[src/rtl/model_pkg.sv]
// rtl/model_pkg.sv - opcodes, FSM state type and IR field positions for the model machine
package model_pkg;

  localparam int IW_DEF = 8;
  localparam int CW_DEF = 16;

  localparam int OPC_HI = 7;
  localparam int OPC_LO = 4;
  localparam int RD_HI  = 3;
  localparam int RD_LO  = 2;
  localparam int RS_HI  = 1;
  localparam int RS_LO  = 0;

  localparam logic [3:0] OP_MOVA = 4'h1;
  localparam logic [3:0] OP_MOVB = 4'h2;
  localparam logic [3:0] OP_MOVC = 4'h3;
  localparam logic [3:0] OP_MOVD = 4'h4;
  localparam logic [3:0] OP_ADD  = 4'h5;
  localparam logic [3:0] OP_SUB  = 4'h6;
  localparam logic [3:0] OP_JMP  = 4'h7;
  localparam logic [3:0] OP_JG   = 4'h8;
  localparam logic [3:0] OP_IN1  = 4'h9;
  localparam logic [3:0] OP_OUT1 = 4'hA;
  localparam logic [3:0] OP_MOVI = 4'hB;
  localparam logic [3:0] OP_HALT = 4'hC;

  typedef enum logic [1:0] {
    FETCH = 2'd0,
    EXEC  = 2'd1,
    HALT  = 2'd2
  } state_t;

endpackage

[src/rtl/ir_sequencer_if.sv]
// rtl/ir_sequencer_if.sv - controller <-> sequencer signal bundle
interface ir_sequencer_if #(
  parameter int IW = 8,
  parameter int CW = 16
);
  logic [IW-1:0] ram_data;
  logic          ld_ir;
  logic          sm_en;
  logic          sm;
  logic          mova, movb, movc, movd, add, sub;
  logic          jmp, jg, in1, out1, movi, halt;
  logic [1:0]    rd;
  logic [1:0]    rs;
  logic [IW-1:0] ir;
  logic          halted;
  logic          illegal;
  logic [CW-1:0] instr_cnt;

  modport master (
    output ram_data, ld_ir, sm_en,
    input  sm, mova, movb, movc, movd, add, sub, jmp, jg, in1, out1, movi, halt,
    input  rd, rs, ir, halted, illegal, instr_cnt
  );

  modport slave (
    input  ram_data, ld_ir, sm_en,
    output sm, mova, movb, movc, movd, add, sub, jmp, jg, in1, out1, movi, halt,
    output rd, rs, ir, halted, illegal, instr_cnt
  );
endinterface

[src/rtl/op_decode.sv]
// rtl/op_decode.sv - opcode to one-hot instruction lines; unlisted opcodes raise op_illegal
module op_decode
  import model_pkg::*;
(
  input  logic [3:0] opcode,
  output logic       mova,
  output logic       movb,
  output logic       movc,
  output logic       movd,
  output logic       add,
  output logic       sub,
  output logic       jmp,
  output logic       jg,
  output logic       in1,
  output logic       out1,
  output logic       movi,
  output logic       halt,
  output logic       op_illegal
);

  always_comb begin
    mova       = 1'b0;
    movb       = 1'b0;
    movc       = 1'b0;
    movd       = 1'b0;
    add        = 1'b0;
    sub        = 1'b0;
    jmp        = 1'b0;
    jg         = 1'b0;
    in1        = 1'b0;
    out1       = 1'b0;
    movi       = 1'b0;
    halt       = 1'b0;
    op_illegal = 1'b0;
    case (opcode)
      OP_MOVA: mova = 1'b1;
      OP_MOVB: movb = 1'b1;
      OP_MOVC: movc = 1'b1;
      OP_MOVD: movd = 1'b1;
      OP_ADD:  add  = 1'b1;
      OP_SUB:  sub  = 1'b1;
      OP_JMP:  jmp  = 1'b1;
      OP_JG:   jg   = 1'b1;
      OP_IN1:  in1  = 1'b1;
      OP_OUT1: out1 = 1'b1;
      OP_MOVI: movi = 1'b1;
      OP_HALT: halt = 1'b1;
      default: op_illegal = 1'b1;
    endcase
  end

endmodule

[src/rtl/ir_sequencer.sv]
// rtl/ir_sequencer.sv - instruction register, fetch/exec/halt sequencer and retire/illegal status
module ir_sequencer
  import model_pkg::*;
#(
  parameter int IW = IW_DEF,
  parameter int CW = CW_DEF
) (
  input  logic          clk,
  input  logic          rst_n,
  ir_sequencer_if.slave bus
);

  state_t        state;
  logic [IW-1:0] ir_q;
  logic [CW-1:0] cnt_q;
  logic          illegal_q;
  logic          sm_q;
  logic          halted_q;
  logic          op_illegal;

  // Decode depends only on the IR register, so there is no input-to-output path.
  op_decode u_dec (
    .opcode     (ir_q[OPC_HI:OPC_LO]),
    .mova       (bus.mova),
    .movb       (bus.movb),
    .movc       (bus.movc),
    .movd       (bus.movd),
    .add        (bus.add),
    .sub        (bus.sub),
    .jmp        (bus.jmp),
    .jg         (bus.jg),
    .in1        (bus.in1),
    .out1       (bus.out1),
    .movi       (bus.movi),
    .halt       (bus.halt),
    .op_illegal (op_illegal)
  );

  always_ff @(posedge clk) begin
    if (!rst_n) begin
      state     <= FETCH;
      ir_q      <= '0;
      cnt_q     <= '0;
      illegal_q <= 1'b0;
      sm_q      <= 1'b0;
      halted_q  <= 1'b0;
    end else begin
      case (state)
        FETCH: begin
          if (bus.ld_ir) ir_q <= bus.ram_data;
          if (bus.sm_en) begin
            state <= EXEC;
            sm_q  <= 1'b1;
          end
        end
        EXEC: begin
          if (op_illegal) illegal_q <= 1'b1;
          // Halt takes priority over sm_en and never counts as retired.
          if (bus.halt) begin
            state    <= HALT;
            halted_q <= 1'b1;
          end else if (bus.sm_en) begin
            state <= FETCH;
            sm_q  <= 1'b0;
            cnt_q <= cnt_q + 1'b1;
          end
        end
        HALT: begin
          state <= HALT;
        end
        default: begin
          state    <= FETCH;
          sm_q     <= 1'b0;
          halted_q <= 1'b0;
        end
      endcase
    end
  end

  assign bus.sm        = sm_q;
  assign bus.halted    = halted_q;
  assign bus.ir        = ir_q;
  assign bus.instr_cnt = cnt_q;
  assign bus.illegal   = illegal_q;
  assign bus.rd        = ir_q[RD_HI:RD_LO];
  assign bus.rs        = ir_q[RS_HI:RS_LO];

endmodule
[src/flat_wrapper.sv]
// flat-port wrapper written by rule: the top's interface ports become plain ports
module ir_sequencer_flat import model_pkg::*;
#(
  parameter int IW = IW_DEF,
  parameter int CW = CW_DEF
)
  (clk, rst_n, bus_ram_data, bus_ld_ir, bus_sm_en, bus_sm, bus_mova, bus_movb, bus_movc, bus_movd, bus_add, bus_sub, bus_jmp, bus_jg, bus_in1, bus_out1, bus_movi, bus_halt, bus_rd, bus_rs, bus_ir, bus_halted, bus_illegal, bus_instr_cnt);
  ir_sequencer_if #(.IW(IW), .CW(CW)) bus_i ();
  input  logic clk;
  input  logic rst_n;
  input wire logic [$bits(bus_i.ram_data)-1:0] bus_ram_data;
  input wire logic [$bits(bus_i.ld_ir)-1:0] bus_ld_ir;
  input wire logic [$bits(bus_i.sm_en)-1:0] bus_sm_en;
  output wire logic [$bits(bus_i.sm)-1:0] bus_sm;
  output wire logic [$bits(bus_i.mova)-1:0] bus_mova;
  output wire logic [$bits(bus_i.movb)-1:0] bus_movb;
  output wire logic [$bits(bus_i.movc)-1:0] bus_movc;
  output wire logic [$bits(bus_i.movd)-1:0] bus_movd;
  output wire logic [$bits(bus_i.add)-1:0] bus_add;
  output wire logic [$bits(bus_i.sub)-1:0] bus_sub;
  output wire logic [$bits(bus_i.jmp)-1:0] bus_jmp;
  output wire logic [$bits(bus_i.jg)-1:0] bus_jg;
  output wire logic [$bits(bus_i.in1)-1:0] bus_in1;
  output wire logic [$bits(bus_i.out1)-1:0] bus_out1;
  output wire logic [$bits(bus_i.movi)-1:0] bus_movi;
  output wire logic [$bits(bus_i.halt)-1:0] bus_halt;
  output wire logic [$bits(bus_i.rd)-1:0] bus_rd;
  output wire logic [$bits(bus_i.rs)-1:0] bus_rs;
  output wire logic [$bits(bus_i.ir)-1:0] bus_ir;
  output wire logic [$bits(bus_i.halted)-1:0] bus_halted;
  output wire logic [$bits(bus_i.illegal)-1:0] bus_illegal;
  output wire logic [$bits(bus_i.instr_cnt)-1:0] bus_instr_cnt;
  assign bus_i.ram_data = bus_ram_data;
  assign bus_i.ld_ir = bus_ld_ir;
  assign bus_i.sm_en = bus_sm_en;
  assign bus_sm = bus_i.sm;
  assign bus_mova = bus_i.mova;
  assign bus_movb = bus_i.movb;
  assign bus_movc = bus_i.movc;
  assign bus_movd = bus_i.movd;
  assign bus_add = bus_i.add;
  assign bus_sub = bus_i.sub;
  assign bus_jmp = bus_i.jmp;
  assign bus_jg = bus_i.jg;
  assign bus_in1 = bus_i.in1;
  assign bus_out1 = bus_i.out1;
  assign bus_movi = bus_i.movi;
  assign bus_halt = bus_i.halt;
  assign bus_rd = bus_i.rd;
  assign bus_rs = bus_i.rs;
  assign bus_ir = bus_i.ir;
  assign bus_halted = bus_i.halted;
  assign bus_illegal = bus_i.illegal;
  assign bus_instr_cnt = bus_i.instr_cnt;
  ir_sequencer #(.IW(IW), .CW(CW)) u_core (.clk(clk), .rst_n(rst_n), .bus(bus_i));
endmodule
[config.mk]
export PLATFORM = asap7
export DESIGN_NAME = ir_sequencer_flat
export DESIGN_NICKNAME = d
export VERILOG_FILES = /design/src/rtl/model_pkg.sv /design/src/rtl/ir_sequencer_if.sv /design/src/rtl/op_decode.sv /design/src/rtl/ir_sequencer.sv /design/src/flat_wrapper.sv
export SDC_FILE = /design/constraint.sdc
export NUM_CORES = 1
export LEC_CHECK = 0
export BUFFER_PORTS_ARGS = -buffer_cell BUFx2_ASAP7_75t_R
export CAP_MARGIN = 0
export CORE_UTILIZATION = 40
export CORNER = BC
export CTS_CLUSTER_DIAMETER = 50
export CTS_CLUSTER_SIZE = 40
export DETAILED_ROUTE_END_ITERATION = 7
export GPL_ROUTABILITY_DRIVEN = 0
export HOLD_SLACK_MARGIN = 5.0
export PLACE_DENSITY = 0.77
export SETUP_SLACK_MARGIN = 50.0
export SYNTH_ARGS = -nofsm -noshare
export SYNTH_HDL_FRONTEND = slang
export SYNTH_SLANG_ARGS = --single-unit
[constraint.sdc]
# times in ps, capacitances in fF
create_clock -name clk -period 190 [get_ports clk]
set_input_delay 57 -clock clk [delete_from_list [all_inputs] [get_ports clk]]
set_output_delay 57 -clock clk [all_outputs]
set_load 0.5 [all_outputs]
* Yosys cells after proc, flatten, opt, wreduce, memory -nomap -nowiden
Index checks and enable logic that the tools add are counted.
Widths: inputs -> output; s select.
** Operators by class
- Add/sub/neg operators :: 1
- Multipliers :: 0
- Div/mod/pow operators :: 0
- $lt $le $gt $ge :: 0
- Eq/ne operators :: 19
- Shift-type cells :: 0
- Mux-type cells :: 22
- Bitwise gates (word level) :: 4
- Reductions and logical operators :: 9
** Operator list (count)
- $eq 4x4->1 const B :: 5
- $add 16x1->16 const B :: 1
- $eq 4x3->1 const B :: 4
- $mux 1 :: 16
- $reduce_or 12->1 :: 1
- $eq 4x2->1 const B :: 2
- $ne 2x2->1 const B :: 4
- $reduce_and 2->1 :: 4
- $mux 2 :: 3
- $pmux 2 s3 :: 1
- $eq 4x1->1 const B :: 1
- $not 1->1 :: 4
- $reduce_and 4->1 :: 1
- $ne 3x3->1 const B :: 1
- $pmux 1 s3 :: 1
- $reduce_and 3->1 :: 1
- $eq 2x1->1 const B :: 1
- $eq 2x2->1 const B :: 1
- $logic_not 2->1 :: 1
- $pmux 1 s2 :: 1
- $reduce_or 2->1 :: 1
** Word-level totals
- Register bits after elaboration :: 29
- Bits in latches :: 0
- Bits in writable memories :: 0
- Memory bits (read-only) :: 0
- Output and inout bits :: 43
- Logic and storage cells :: 61
- Memories kept :: 0

* Longest topological paths before layout
Gate-level depths: netlist of run 1.
- Word-level depth :: 4
- Mapped depth :: 7

* Cells and area by module
From an unflattened synthesis of run 1, not the netlist that was laid out.
** Second synthesis, totals
- Cell total of the unflattened synthesis :: 199
- Area total of the unflattened synthesis :: 23.445 sq um
** By module, submodules not included
- ir_sequencer :: instances 1, cells an instance 175, area each 21.228 sq um, sequential area each 8.456 sq um
- op_decode :: instances 1, cells an instance 24, area each 2.216 sq um, sequential area each 0.000 sq um

* Least setup slack after synthesis of run 1
Ideal clock, no wire load.
- Path type :: reg-to-reg
- Start :: reg u_core.cnt_q[0], in the netlist u_core.bus.instr_cnt[0]
- End :: reg u_core.cnt_q[10], in the netlist u_core.bus.instr_cnt[10]
- Library setup time :: 15.2 ps
- Data arrival time :: 183.6 ps
- Path slack :: -8.8 ps
- Stages on the path, launching flop included :: 8
- Path buffers :: 2
- Path through :: DFFHQNx1 BUFx6f OR3x1 OR4x1 BUFx6f OR5x1 NAND2x1 AND3x2
** On the way
- Word-level cells in the longest chain between the ends :: 1
** Ends and longest elaborated chain
- start: declaration :: line ir_sequencer.sv:15 : logic [CW-1:0] cnt_q;
- start signal: assignment :: line ir_sequencer.sv:65 : cnt_q <= cnt_q + 1'b1;
- $add 16x1->16 :: line ir_sequencer.sv:65
No other way between the ends.
A chain may end at the register's enable or synchronous reset.

* Worst setup path in the final report of run 1
- Start :: reg u_core.ir_q[6], in the netlist u_core.bus.ir[6]
- End :: out bus_sub
** On the way
- Word-level cells in the longest chain between the ends :: 2
** Ends and longest elaborated chain
- start: declaration :: line ir_sequencer.sv:14 : logic [IW-1:0] ir_q;
- start signal: assignment :: line ir_sequencer.sv:50 : if (bus.ld_ir) ir_q <= bus.ram_data;
- $eq 4x3->1 :: line op_decode.sv:35 : case (opcode)
- $mux 1 :: line op_decode.sv:35
- end: declaration :: line flat_wrapper.sv:20 : output wire logic [$bits(bus_i.sub)-1:0] bus_sub;
No other way between the ends.

==> results.txt, run 1 <==
Register area share after synthesis = 38.6%
Most frequent cell after synthesis = INVx1
Synth Flop Type = DFFHQNx1
Max VDD drop = 3.82 mV
Hold Slack = 37.5 ps
Largest fanout on the critical path = 7
Die area = 88.4 µm²
Startpoint Class = flip-flop
Die Ht = 9.40 µm
Failing checks = setup timing
CTS Buf Count = 5
Final Cell Area = 35.5 µm²
Clock Skew = 3.80 ps
Vias/cell = 5.66
Total iterations of the first detailed-routing run = 2
Largest net degree at the start of global routing = 30
Layout cell share with drive strength beyond 1 = 63.7%
Final worst slack = -18.6 ps
Gate Count Post-Synth = 186
Critical-path top delay cell = DFFHQNx1
Least-Margin Pin Slew = 74.6 ps
Synth cell types = 25
Async SR Flop Fraction = 0%
Synthesized area = 21.9 µm²
P&R area growth vs syn = 62.0%
Die X-Extent = 9.40 µm
Clock slew seen by the registers of the worst setup and hold paths = 22 ps
Fin nets = 314
Initial core utilization = 41.0%
Total number of yosys warnings = 1
Fillers = 268
Clock root cell = BUFx2
Synthesis-stage register bit count = 29
Top post-synthesis cells by area = DFFHQNx1 39%, AND3x1 7.6%, NAND2x1 6.4%
CP Data Required Time = 133 ps
Pwr/cell area = 16200 nW/µm²
Crit path buf inv count = 3
Worst-skew pair later-pin latency = 37 ps
Ports = 55
Remaining antenna violation count after routing = 0
Total GRT Usage = 7.23%
Critical Path Max Stage Delay = 43 ps
FP Rows = 27
Most frequent cells after synthesis = 31 x INVx1, 29 x DFFHQNx1, 19 x AND3x1
DRC errors left = 0
Status = finished, violations left
Syn_area_per_cell = 0.118 µm²
H-tree Lvls = 2
Clk sink count = 29
HP Class = in2reg
Synth area leader = DFFHQNx1
Worst slew margin relative to its limit = 76.7%
Total number of vias = 2019
Crit Path Category = reg2out
Hpwl dp = 330 µm
Final min period = 209 ps
Multi-input gate area = 11.3 µm²
CTS tree = built
Leak = 29.2 nW
Buffers on Ports = 54
Max Cap Viol = 0
Number of DRC markers in iteration 0 = 30
Vias in the first global route = 1927
N_diodes = 0
FF/Latch Area = 8.49 µm²
CTS Buffer Depth = 2
Setup violators final = 15
Core region area = 53.5 µm²
RSZ-0062 raised after global routing = yes
DP Worst Slack = -23.3 ps
First-pass GRT wire length = 816 µm
WL per Instance = 1.45 µm
Crit-path cells = BUFx6f > INVx4 > AND2x4 > AND3x1 > BUFx3
GR Overflow Total = 0
Post-synth top area share = 38.6%
Slew Viols, Final = 0
CP arrival = 152 ps
Net count after synthesis = 198
Routed WL = 519 µm
Tcrit/Tclk final = 110%
Delay-heaviest family, CP = flip-flops
Final setup TNS = -196 ps
Placed cell areas = 28.2 µm²
Final Hold Vio Count = 0
Crit. End Element = output pin
Fmax = 4790 MHz
## report_power, final
part | internal [mW] | leakage (nW) | total (mW) | switching (mW)
sequential | 0.239 | 4.82 | 0.244 | 0.00489
clock | 0.113 | 0.718 | 0.195 | 0.0821
combinational | 0.0819 | 23.7 | 0.136 | 0.0540
## sequential cells by signal (all words and copies together), names as in the netlist
| name | flops |
|---|---|
| u_core.bus.halted | 1 |
| u_core.bus.illegal | 1 |
| u_core.bus.instr_cnt | 16 |
| u_core.bus.ir | 8 |
| u_core.bus.sm | 1 |
| u_core.state | 2 |
## logic make-up after synthesis
logic type | count (synthesis) | share of synthesized area, %
compound gates | 26 | 12.8
simple gates | 78 | 32.2
xor+xnor | 5 | 3.92
flops | 29 | 38.6
buf+inv | 48 | 12.4
## worst paths after layout
path	slack, ps	to	cells after the start	startpoint
min	38	u_core.bus.ir[7]	2	bus_ram_data[7]
max	-19	bus_sub	5	u_core.bus.ir[6]
max reg2reg	-7	u_core.bus.instr_cnt[15]	8	u_core.bus.ir[5]
min reg2reg	55	u_core.bus.illegal	3	u_core.bus.illegal
## what timing repair did
| item | 4_1_cts | 5_1_grt |
|---|---|---|
| gates cloned | 2 | 0 |
| hold buffers | 0 | 0 |
| pin swaps | 24 | 18 |
| resized for setup | 69 | 6 |
| setup endpoints to repair | 66 | 70 |
| hold endpoints to repair | 0 | 0 |
| setup buffers | 37 | 14 |
## cell type report
type | instances | area share (%)
Timing Repair Buffer | 124 | 32.3
Multi-Input combinational cell | 110 | 31.7
Sequential cell | 29 | 23.9
Inverter | 32 | 5.09
Tap cell | 54 | 4.43
Clock buffer | 8 | 2.55
## worst reg2reg max path, delay by kind of cell (launching register included)
kind / cells / stage delay, ps
AND/OR/NAND/NOR: 3 / 61
buffers and inverters: 3 / 42
flip-flops: 1 / 41
AO/OA/AOI/OAI: 1 / 22
XOR/XNOR: 1 / 22
## layout by cell type, fill, tap and decap left out
cell / netlist / final
BUFx4f: 0 / 2
NOR2x2: 0 / 1
BUFx6f: 2 / 14
OA21x2: 2 / 2
BUFx12: 0 / 2
AND2x4: 0 / 4
AND4x1: 2 / 2
OR4x1: 9 / 9
AND3x2: 1 / 1
AND2x2: 15 / 11
XNOR2x1: 4 / 4
OAI21x1: 5 / 5
INVx3: 0 / 2
NOR2x1: 2 / 1
OR5x1: 2 / 2
DFFHQNx2: 0 / 2
OR4x2: 0 / 1
AO21x1: 6 / 4
INVx4: 0 / 3
OA211x2: 10 / 10
OR3x2: 1 / 1
AO32x1: 1 / 1
INVx2: 1 / 15
OR2x2: 4 / 3
BUFx2: 14 / 23
DFFHQNx1: 29 / 27
OR3x1: 7 / 7
BUFx3: 0 / 91
XNOR2x2: 1 / 1
OR2x6: 0 / 1
AO21x2: 1 / 3
AOI21x1: 1 / 1
INVx1: 31 / 12
AND3x1: 19 / 19
NAND2x1: 16 / 16
## routing by layer
metal / wire (µm) / up-vias / global-route usage, %
M2: 184 / 1038 / 13.7
M1: - / 831 / -
M5: 24 / 0 / 2.97
M7: 0 / - / 0
M6: 0 / 0 / 0
M4: 49 / 31 / 3.35
M3: 260 / 119 / 15.2
## per-stage QoR
stage	instances	utilization [%]	total power, mW
2_1_floorplan	186	-	0.325
3_3_place_gp	296	52.6	0.343
3_5_place_dp	296	52.6	0.343
4_1_cts	343	63.6	0.565
5_1_grt	357	66.3	0.589
6_report	357	66.3	0.575
(Power assumes the default switching activity.)
==> run 2: changes to the inputs <==
--- a/config.mk
+++ b/config.mk
@@ -14,7 +14,8 @@
 export DETAILED_ROUTE_END_ITERATION = 7
 export GPL_ROUTABILITY_DRIVEN = 0
 export HOLD_SLACK_MARGIN = 5.0
-export PLACE_DENSITY = 0.77
+export MAX_ROUTING_LAYER = M5
+export PLACE_DENSITY = 0.75
 export SETUP_SLACK_MARGIN = 50.0
 export SYNTH_ARGS = -nofsm -noshare
 export SYNTH_HDL_FRONTEND = slang
==> constraint.sdc (replaced) <==
# times in ps, capacitances in fF
create_clock -name clk -period 255 [get_ports clk]
set_input_delay 76.5 -clock clk [delete_from_list [all_inputs] [get_ports clk]]
set_output_delay 76.5 -clock clk [all_outputs]
set_load 0.5 [all_outputs]
==> results.txt, run 2 (synthesis results as in run 1) <==
H-tree Lvls = 2 (unchanged)
DR WL M4 = 25 µm (-49%)
Buffers on Ports = 54 (unchanged)
Worst r2r path cells = 6 (-2)
WL M2 = 158 µm (-14%)
Tcrit/Tclk final = 90.2%
CTS Buf Count = 5 (unchanged)
Delay-heaviest family, CP = flip-flops
Fillers = 309 (+15%)
Setup violators final = 0 (-15)
Crit-path cells = INVx2 > AND2x4 > AND3x1 > BUFx3
Final setup TNS = 0 ps (+196 ps)
Stages on worst setup path = 4 (-1)
Max FFs per register = 16 (unchanged)
Total GRT Usage = 7.68% (+0.44 points)
P&R area growth vs syn = 31.6%
Critical-path top delay cell = DFFHQNx2
WL per Instance = 1.39 µm (-4.3%)
Layout Cells excl Fill = 299 (-16%)
N_diodes = 0 (unchanged)
Hpwl dp = 308 µm (-6.9%)
Clock Skew = 2.59 ps (-1.21 ps)
R2R Path End = u_core.bus.instr_cnt[15]
Crit path to = bus_sub
Max VDD drop = 3.19 mV (-17%)
Largest net degree at the start of global routing = 30 (unchanged)
Final worst slack = 24.9 ps (+43.5 ps)
Max Cap Viol = 0 (unchanged)
Slew Viols, Final = 0 (unchanged)
Least-Margin Pin Slew = 97.9 ps (+23.3 ps)
Crit. End Element = output pin
Remaining antenna violation count after routing = 0 (unchanged)
Worst slew margin relative to its limit = 69.4% (-7.3 points)
Crit path buf inv count = 2 (-1)
CP startpoint = u_core.bus.ir[6]
DP Worst Slack = 16.7 ps (+40.0 ps)
Placed Instances = 279 (-5.7%)
Ports = 55 (unchanged)
Clk sink count = 29 (unchanged)
R2R Path Start = u_core.bus.ir[4]
Reg-to-reg slack, setup = 54 ps (+62 ps)
Initial core utilization = 41.0% (unchanged)
Layout cell share with drive strength beyond 1 = 49.0% (-15 points)
Vias/cell = 5.64 (-0.29%)
CTS Buffer Depth = 2 (unchanged)
Core region area = 53.5 µm² (unchanged)
Total number of vias = 1686 (-16%)
DRC errors left = 0 (unchanged)
Number of DRC markers in iteration 0 = 36 (+20%)
Leak = 19.4 nW (-34%)
Die X-Extent = 9.40 µm (unchanged)
Commonest non-fill, non-tap cell in the layout = BUFx2
Crit Path Category = reg2out
Startpoint Class = flip-flop
Final Hold Vio Count = 0 (unchanged)
Routed WL = 416 µm (-20%)
CTS tree = built
Vias in the first global route = 1602 (-17%)
Total iterations of the first detailed-routing run = 3 (+1)
Pwr/cell area = 13800 nW/µm² (-14%)
Largest fanout on the critical path = 6 (-1)
Clock slew seen by the registers of the worst setup and hold paths = 21 ps (about the same)
FP Rows = 27 (unchanged)
Die Ht = 9.40 µm (unchanged)
Post-CTS Hold Fix Bufs = 0 (unchanged)
CP Data Required Time = 179 ps (+45 ps)
Critical Path Max Stage Delay = 56 ps (+12 ps)
RSZ-0062 raised after global routing = yes
First-pass GRT wire length = 670 µm (-18%)
Fmax = 4350 MHz
GR Overflow Total = 0 (unchanged)
FF/Latch Area = 8.51 µm² (+0.34%)
HP Class = reg2reg
Die area = 88.4 µm² (unchanged)
Most frequent cells in the layout = 49 x BUFx2, 28 x INVx1, 25 x DFFHQNx1
Fin nets = 256 (-18%)
CP arrival = 154 ps (+2 ps)
Worst-skew pair later-pin latency = 37 ps (about the same)
Multi-input gate area = 11.0 µm² (-2.5%)
Status = completed
Clock root cell = BUFx2
Final min period = 230 ps
Routed M3 length = 193 µm (-26%)
[run 2: changes by cell type in the layout (fill, tap and decap cells not counted), moves of 2 or more]
cell      previous run  this run
AO21x1               4         6
AO21x2               3         1
BUFx2               23        49
BUFx3               91        21
BUFx4f               2         0
BUFx6f              14         3
DFFHQNx1            27        25
DFFHQNx2             2         4
INVx1               12        28
INVx2               15         4
INVx3                2         0
INVx4                3         0
[run 2: what timing repair did]
action,4_1_cts,5_1_grt
endpoints found under the setup margin,17,14
resized for setup,21,6
setup buffers,10,2
pin swaps,1,1
[run 2: worst register-to-register path: stages (launching register included)]
cell,delay (ps)
DFFHQNx2,57
AND2x4,24
BUFx3,16
AO21x2,25
OR5x1,39
XNOR2x2,22
AND2x2,14
[run 2: per-layer routing]
layer	up-vias	part of all wire, %	global-route usage [%]
M1	713	-	-
M2	853	38	11.7
M3	74	46	10.9
M4	46	6.0	2.14
M5	0	9.4	4.38
M6	0	0	-
M7	-	0	-
[run 2: final cells by class]
cell class              instances  share of cell area, %
inverters                      32                   5.05
multi-input cells             109                   38.1
well taps                      54                   5.46
flip-flops and latches         29                   29.5
clock buffers                   8                   3.13
repair buffers                 67                   18.7
[run 2: worst min path at each step]
stage | from | to | slack, ps | depth (start not counted)
floorplan | u_core.bus.instr_cnt[14] | u_core.bus.instr_cnt[14] | 45 | 2
global placement | u_core.bus.halted | u_core.bus.halted | 46 | 2
detailed placement | u_core.bus.halted | u_core.bus.halted | 46 | 2
CTS | u_core.bus.halted | u_core.bus.halted | 47 | 2
global route | u_core.bus.halted | u_core.bus.halted | 48 | 2
finish | u_core.bus.halted | u_core.bus.halted | 46 | 2
[run 2: power breakdown]
part / internal, mW / leakage (nW) / switching (mW)
registers: 0.179 / 4.90 / 0.00708
clock network: 0.0839 / 0.718 / 0.0607
logic: 0.0399 / 13.8 / 0.0292
total: 0.302 / 19.4 / 0.0970
[run 2: stage by stage]
step | power [mW] | util (%) | cell area, µm² | hold WS (ps)
after detailed placement | 0.247 | 49.0 | 26.2 | 46.3
after CTS | 0.398 | 53.3 | 28.5 | 46.8
after floorplan | 0.234 | - | 21.9 | 45.3
final | 0.399 | 53.9 | 28.9 | 46.4
after global placement | 0.247 | 49.0 | 26.2 | 46.4
after global routing | 0.410 | 53.9 | 28.9 | 48.3
